--- src/rtl/fetch_unit_if.sv ---
// Fetch stage bus bundle: branch-controller PC load, imem request/response, decode handoff.
// Latency: none, wires only.
// Backpressure: carries imem_req_ready and instr_ready from the consumers back to the fetch unit.
interface fetch_unit_if;
  typedef logic [31:0] instruction_t;

  // Branch controller -> fetch
  logic [31:0]  pc_in;
  logic         pc_load;
  // Fetch <-> instruction memory
  logic         imem_req_valid;
  logic         imem_req_ready;
  logic [31:0]  imem_addr;
  logic         imem_rsp_valid;
  logic [31:0]  imem_rsp_data;
  // Fetch -> decode
  instruction_t instr_out;
  logic [31:0]  instr_pc;
  logic         instr_valid;
  logic         instr_ready;
  // Status
  logic         fetch_err;

  modport master (
    input  pc_in, pc_load, imem_req_ready, imem_rsp_valid, imem_rsp_data, instr_ready,
    output imem_req_valid, imem_addr, instr_out, instr_pc, instr_valid, fetch_err
  );

  modport slave (
    output pc_in, pc_load, imem_req_ready, imem_rsp_valid, imem_rsp_data, instr_ready,
    input  imem_req_valid, imem_addr, instr_out, instr_pc, instr_valid, fetch_err
  );
endinterface

--- src/rtl/fetch_unit.sv ---
// Instruction fetch: one word read per loaded PC, fetched word handed to decode; one fetch in flight.
// Latency: request the cycle after a PC load; instruction valid the cycle after the memory response.
// Backpressure: request and address held until imem_req_ready; instruction held until instr_ready.
// Optional FETCH_ALIGN_CHECK_EN: misaligned PC loads raise fetch_err and issue no request.
module fetch_unit #(
  parameter logic [31:0] RESET_PC       = 32'h0000_0000,
  parameter int unsigned TIMEOUT_CYCLES = 255
) (
  input  logic         clk,
  input  logic         rst,
  fetch_unit_if.master bus
);

  typedef enum logic [1:0] {IDLE, REQ, WAIT, HOLD} state_t;

  state_t      state_q, state_d;
  logic [31:0] fetch_pc_q, fetch_pc_d;
  logic [31:0] pend_pc_q, pend_pc_d;
  logic        redirect_pend_q, redirect_pend_d;
  logic        drop_q, drop_d;
  logic [7:0]  cnt_q, cnt_d;
  logic [31:0] instr_out_q, instr_out_d;
  logic [31:0] instr_pc_q, instr_pc_d;
  logic        instr_valid_q, instr_valid_d;
  logic        err_q, err_d;

  logic        req_fire;
  logic        rsp_live;
  logic        timeout_hit;
  logic        misalign;

  assign bus.imem_req_valid = (state_q == REQ);
  assign bus.imem_addr      = fetch_pc_q;
  assign bus.instr_out      = instr_out_q;
  assign bus.instr_pc       = instr_pc_q;
  assign bus.instr_valid    = instr_valid_q;
  assign bus.fetch_err      = err_q;

  assign req_fire = bus.imem_req_valid & bus.imem_req_ready;
  // A response arriving while drop is set belongs to an abandoned request.
  assign rsp_live = bus.imem_rsp_valid & ~drop_q;
  // This WAIT cycle would be the TIMEOUT_CYCLES-th without a response.
  assign timeout_hit = (TIMEOUT_CYCLES != 0) && ((32'(cnt_q) + 32'd1) >= TIMEOUT_CYCLES);

`ifdef FETCH_ALIGN_CHECK_EN
  assign misalign = bus.pc_load && (bus.pc_in[1:0] != 2'b00);
`else
  assign misalign = 1'b0;
`endif

  // Next-state and datapath update for the fetch FSM.
  always_comb begin
    state_d         = state_q;
    fetch_pc_d      = fetch_pc_q;
    pend_pc_d       = pend_pc_q;
    redirect_pend_d = redirect_pend_q;
    drop_d          = drop_q;
    cnt_d           = cnt_q;
    instr_out_d     = instr_out_q;
    instr_pc_d      = instr_pc_q;
    instr_valid_d   = instr_valid_q;
    err_d           = err_q;

    // The stale response is consumed whatever state we are in.
    if (bus.imem_rsp_valid && drop_q) drop_d = 1'b0;

    unique case (state_q)
      IDLE: begin
        if (bus.pc_load) begin
          fetch_pc_d = bus.pc_in;
          state_d    = REQ;
        end
      end
      REQ: begin
        // Address must not move before acceptance, so a load is parked as a redirect.
        if (bus.pc_load) begin
          pend_pc_d       = bus.pc_in;
          redirect_pend_d = 1'b1;
        end
        if (req_fire) begin
          state_d = WAIT;
          cnt_d   = 8'd0;
        end
      end
      WAIT: begin
        if (rsp_live) begin
          if (bus.pc_load) begin
            fetch_pc_d      = bus.pc_in;
            redirect_pend_d = 1'b0;
            state_d         = REQ;
          end else if (redirect_pend_q) begin
            fetch_pc_d      = pend_pc_q;
            redirect_pend_d = 1'b0;
            state_d         = REQ;
          end else begin
            instr_out_d   = bus.imem_rsp_data;
            instr_pc_d    = fetch_pc_q;
            instr_valid_d = 1'b1;
            state_d       = HOLD;
          end
        end else if (timeout_hit) begin
          // Abandon the request; its response, if it ever comes, is dropped.
          err_d           = 1'b1;
          drop_d          = 1'b1;
          redirect_pend_d = 1'b0;
          if (bus.pc_load) begin
            fetch_pc_d = bus.pc_in;
            state_d    = REQ;
          end else if (redirect_pend_q) begin
            fetch_pc_d = pend_pc_q;
            state_d    = REQ;
          end else begin
            state_d = IDLE;
          end
        end else begin
          if (bus.pc_load) begin
            pend_pc_d       = bus.pc_in;
            redirect_pend_d = 1'b1;
          end
          if (cnt_q != 8'hFF) cnt_d = cnt_q + 8'd1;
        end
      end
      HOLD: begin
        if (bus.instr_ready) begin
          instr_valid_d = 1'b0;
          if (bus.pc_load) begin
            fetch_pc_d = bus.pc_in;
            state_d    = REQ;
          end else if (redirect_pend_q) begin
            fetch_pc_d      = pend_pc_q;
            redirect_pend_d = 1'b0;
            state_d         = REQ;
          end else begin
            state_d = IDLE;
          end
        end else if (bus.pc_load) begin
          // Redirect kills the held instruction.
          instr_valid_d   = 1'b0;
          fetch_pc_d      = bus.pc_in;
          redirect_pend_d = 1'b0;
          state_d         = REQ;
        end
      end
    endcase

    // Misaligned load: flag, kill held/in-flight work, park in IDLE. An unaccepted
    // request is withdrawn; an accepted one has its response dropped.
    if (misalign) begin
      err_d           = 1'b1;
      instr_valid_d   = 1'b0;
      redirect_pend_d = 1'b0;
      state_d         = IDLE;
      if ((state_q == REQ && req_fire) || (state_q == WAIT && !rsp_live)) drop_d = 1'b1;
    end
  end

  // State and datapath registers with asynchronous active-low reset.
  always_ff @(posedge clk or negedge rst) begin
    if (!rst) begin
      state_q         <= REQ;
      fetch_pc_q      <= RESET_PC;
      pend_pc_q       <= 32'h0;
      redirect_pend_q <= 1'b0;
      drop_q          <= 1'b0;
      cnt_q           <= 8'd0;
      instr_out_q     <= 32'h0;
      instr_pc_q      <= 32'h0;
      instr_valid_q   <= 1'b0;
      err_q           <= 1'b0;
    end else begin
      state_q         <= state_d;
      fetch_pc_q      <= fetch_pc_d;
      pend_pc_q       <= pend_pc_d;
      redirect_pend_q <= redirect_pend_d;
      drop_q          <= drop_d;
      cnt_q           <= cnt_d;
      instr_out_q     <= instr_out_d;
      instr_pc_q      <= instr_pc_d;
      instr_valid_q   <= instr_valid_d;
      err_q           <= err_d;
    end
  end

endmodule

--- src/flat_wrapper.sv ---
// flat-port wrapper written by rule: the top's interface ports become plain ports
module fetch_unit_flat 
#(
  parameter logic [31:0] RESET_PC       = 32'h0000_0000,
  parameter int unsigned TIMEOUT_CYCLES = 255
)
  (clk, rst, bus_pc_in, bus_pc_load, bus_imem_req_ready, bus_imem_rsp_valid, bus_imem_rsp_data, bus_instr_ready, bus_imem_req_valid, bus_imem_addr, bus_instr_out, bus_instr_pc, bus_instr_valid, bus_fetch_err);
  fetch_unit_if bus_i ();
  input  logic clk;
  input  logic rst;
  input wire logic [$bits(bus_i.pc_in)-1:0] bus_pc_in;
  input wire logic [$bits(bus_i.pc_load)-1:0] bus_pc_load;
  input wire logic [$bits(bus_i.imem_req_ready)-1:0] bus_imem_req_ready;
  input wire logic [$bits(bus_i.imem_rsp_valid)-1:0] bus_imem_rsp_valid;
  input wire logic [$bits(bus_i.imem_rsp_data)-1:0] bus_imem_rsp_data;
  input wire logic [$bits(bus_i.instr_ready)-1:0] bus_instr_ready;
  output wire logic [$bits(bus_i.imem_req_valid)-1:0] bus_imem_req_valid;
  output wire logic [$bits(bus_i.imem_addr)-1:0] bus_imem_addr;
  output wire logic [$bits(bus_i.instr_out)-1:0] bus_instr_out;
  output wire logic [$bits(bus_i.instr_pc)-1:0] bus_instr_pc;
  output wire logic [$bits(bus_i.instr_valid)-1:0] bus_instr_valid;
  output wire logic [$bits(bus_i.fetch_err)-1:0] bus_fetch_err;
  assign bus_i.pc_in = bus_pc_in;
  assign bus_i.pc_load = bus_pc_load;
  assign bus_i.imem_req_ready = bus_imem_req_ready;
  assign bus_i.imem_rsp_valid = bus_imem_rsp_valid;
  assign bus_i.imem_rsp_data = bus_imem_rsp_data;
  assign bus_i.instr_ready = bus_instr_ready;
  assign bus_imem_req_valid = bus_i.imem_req_valid;
  assign bus_imem_addr = bus_i.imem_addr;
  assign bus_instr_out = bus_i.instr_out;
  assign bus_instr_pc = bus_i.instr_pc;
  assign bus_instr_valid = bus_i.instr_valid;
  assign bus_fetch_err = bus_i.fetch_err;
  fetch_unit #(.RESET_PC(RESET_PC), .TIMEOUT_CYCLES(TIMEOUT_CYCLES)) u_core (.clk(clk), .rst(rst), .bus(bus_i));
endmodule
--- config.mk ---
export PLATFORM = asap7
export DESIGN_NAME = fetch_unit_flat
export DESIGN_NICKNAME = d
export VERILOG_FILES = /design/src/rtl/fetch_unit_if.sv /design/src/rtl/fetch_unit.sv /design/src/flat_wrapper.sv
export SDC_FILE = /design/constraint.sdc
export NUM_CORES = 1
export LEC_CHECK = 0
export BUFFER_PORTS_ARGS = -buffer_cell BUFx2_ASAP7_75t_R
export CORE_ASPECT_RATIO = 0.8
export CORE_MARGIN = 1
export CORE_UTILIZATION = 61
export CORNER = TC
export CTS_BUF_LIST = BUFx8_ASAP7_75t_R
export DETAILED_ROUTE_END_ITERATION = 8
export PLACE_DENSITY = 0.89
export REMOVE_ABC_BUFFERS = 1
export SYNTH_ARGS = -nofsm -noshare
export SYNTH_HDL_FRONTEND = slang
export SYNTH_SLANG_ARGS = --single-unit
export TNS_END_PERCENT = 100
--- constraint.sdc ---
# times in ps, capacitances in fF
create_clock -name clk -period 635 [get_ports clk]
set_clock_uncertainty 5 [all_clocks]
set_input_delay 127 -clock clk [delete_from_list [all_inputs] [get_ports clk]]
set_output_delay 127 -clock clk [all_outputs]
set_load 1 [all_outputs]
==> impl_metrics.tcl <==
set metrics [dict create \
    cts-root-buf "BUFx8" \
    viasPerCell 6.51 \
    port_buffers 168 \
    powerDensity_nw_per_um2 10700 \
    coreArea_um2 157 \
    dp_hpwl_um 1360 \
    synthFlopType "DFFASRHQNx1" \
    syn_area_um2 99.3 \
    wl_m4_um 305 \
    p_total_mw 1.30 \
    vdd_drop_max_mv 4.41 \
    routed_wl_um 1930 \
    synth_cells 684 \
    grt_max_degree 88 \
    holdWs_ps 52.7 \
    m2_length_um 705 \
    grt_overflow 0 \
    min_path_type "flop to flop" \
    clk_latency_ps 63 \
    ant_nets 0 \
    design_area_um2 121 \
    die_y_um 13.4 \
    nets 1049 \
    stdcell_count 1074 \
    outcome "completed" \
    grt_usage_pct 10.8 \
    antenna_cells 0 \
    postCtsSetupRepairBufs 0 \
    die_w_um 16.3 \
    die_area_um2 218 \
    start_util_pct 63.1 \
    fin_setup_tns_ps 0 \
    drive_gt1_share_pct 35.2 \
    worst_slew_pin_slew_ps 278 \
    synth_fa_ha_area_share_pct 0 \
    worstPathMaxFanout 36 \
    synth_comb_area_leader "compound AO/OA/AOI/OAI gates" \
    cts_tree "built" \
    grt_pass1_wl_um 3030 \
    ys_warn_count 1 \
    yosysSeqAreaShare_pct 54.2 \
    ctsHoldBuffers 0 \
    synth.avg_cell_area_um2 0.145 \
    start_kind "flop" \
    drc 0 \
    drv_slew 0 \
    cts_resized 0 \
    async_reset_ff_share_pct 100 \
    htree_levels 4 \
    worst_ep_arrival_time_ps 490 \
    hold_viol 0 \
    cap_violations 0 \
    drt_iter0_drc 184 \
    synth-seq-cells 142 \
    first_pass_iters 4 \
    wl_m3_um 839 \
    fin_crit_sh_pct 71.1 \
    vias 6988 \
    synthDistinctLibCells 30 \
    syn_to_final_growth_pct 22.2 \
    dp.cells 1042 \
    numCtsBuffers 17 \
    end_kind "flop" \
    gp_congestion 0.546 \
    grt_pass1_vias 6286 \
    crit_type "flop to flop" \
    synth_xor_area_share_pct 0.323 \
    pin_count 169 \
    dp_slack_ps 197 \
    clkSinkCount 142 \
    utilization_pct 77.1 \
    crit_required_ps 674 \
    slew_headroom_pct 13.0 \
    p_leak_nw 79.7 \
    setup_viol 0 \
    rsz0062_at_grt "no" \
    wire_per_inst_um 1.80 \
    fin_ws_ps 184 \
    finalCriticalPeriod_ps 451 \
    rows 41 \
    synth_compound_gate_area_share_pct 18.8 \
    placed_area_um2 117 \
    fmax_ghz 2.21 \
    clock_path_buffers 2 \
    synthSimpleGateAreaFrac_pct 17.5 \
    clk_pin_slew_ps 16 \
]
-- logic make-up after synthesis --
kind of cell | after synthesis
buffers and inverters | 153
other | 1
DFF | 142
xor gates and xnor gates | 2
AOI/OAI and AO/OA | 189
and+or+nand+nor | 197
-- critical path, cell delays in order, from the launching register on --
cell         delay, ps
DFFASRHQNx1         76
OR4x1               48
OR4x1               75
OA211x2             91
BUFx3               72
NOR2x1              21
AO21x2              21
-- synth_stat cells (2+ instances only) --
cell type / number / area [um^2]
AND2x2: 35 / 3.06
AND3x1: 5 / 0.437
AO21x1: 76 / 6.65
AO21x2: 28 / 2.86
AO32x1: 4 / 0.467
AOI21x1: 2 / 0.233
BUFx12f: 3 / 0.787
BUFx2: 19 / 1.39
BUFx3: 13 / 1.14
BUFx6f: 5 / 0.729
DFFASRHQNx1: 142 / 53.8
INVx1: 111 / 4.86
INVx2: 2 / 0.117
NAND2x1: 71 / 6.21
NOR2x1: 70 / 6.12
OA211x2: 2 / 0.233
OA21x2: 67 / 6.84
OAI21x1: 3 / 0.350
OAI22x1: 4 / 0.583
OR2x2: 4 / 0.350
OR3x1: 4 / 0.350
OR4x1: 5 / 0.510
XOR2x2: 2 / 0.321
-- final cells by class --
| type | instances | area, um^2 |
|---|---|---|
| tie | 142 | 6.21 |
| inverter | 113 | 4.97 |
| multi-input combinational | 388 | 36.4 |
| timing repair buffer | 175 | 13.0 |
| tap | 82 | 2.39 |
| fill | 781 | 36.0 |
| clock buffer | 21 | 3.67 |
| clock inverter | 11 | 0.787 |
| sequential | 142 | 53.8 |
-- registers in the layout (all words and copies together), names as in the netlist --
signal,cells
u_core.bus.instr_out,32
u_core.pend_pc_q,32
u_core.bus.imem_addr,32
u_core.redirect_pend_q,1
u_core.drop_q,1
u_core.state_q,2
u_core.bus.instr_pc,32
u_core.bus.instr_valid,1
u_core.bus.fetch_err,1
u_core.cnt_q,8
-- per-layer routing --
layer | share of wire (%) | GRT usage (%) | vias to the layer above
M1 | - | - | 2595
M5 | 4.0 | 3.69 | 0
M2 | 37 | 27.4 | 3773
M6 | 0 | 0 | 0
M7 | 0 | 0 | -
M3 | 43 | 18.4 | 532
M4 | 16 | 4.69 | 88
-- power by group --
part	internal [mW]	total, mW	switching, mW
Combinational	0.289	0.539	0.250
Sequential	0.444	0.538	0.0942
Clock	0.117	0.218	0.101
-- path summary, 6_finish.rpt --
check                           depth (start not counted)  slack [ps]                  endpoint                  from
worst max-delay path                                    6         184      u_core.pend_pc_q[29]       u_core.cnt_q[4]
worst min-delay path                                    1          53      u_core.bus.fetch_err  u_core.bus.fetch_err
worst max register to register                          6         184      u_core.pend_pc_q[29]       u_core.cnt_q[4]
worst min register to register                          1          53      u_core.bus.fetch_err  u_core.bus.fetch_err
max in group asynchronous                               2         395  u_core.bus.imem_addr[28]                   rst
min in group asynchronous                               1          78  u_core.bus.instr_out[28]                   rst
-- layout by cell type (no fill, tap or decap), types with 2 or more instances in the layout --
master,instances
AND2x2,35
AND3x1,5
AO21x1,76
AO21x2,28
AO32x1,4
AOI21x1,2
BUFx2,167
BUFx3,5
BUFx6f,2
BUFx8,21
DFFASRHQNx1,142
INVx1,112
INVx2,7
INVx4,2
INVx5,2
NAND2x1,71
NOR2x1,70
OA211x2,2
OA21x2,67
OAI21x1,3
OAI22x1,4
OR2x2,4
OR3x1,4
OR4x1,5
TIEHIx1,142
XOR2x2,2
No activity file was read; power rests on OpenSTA's default activity.
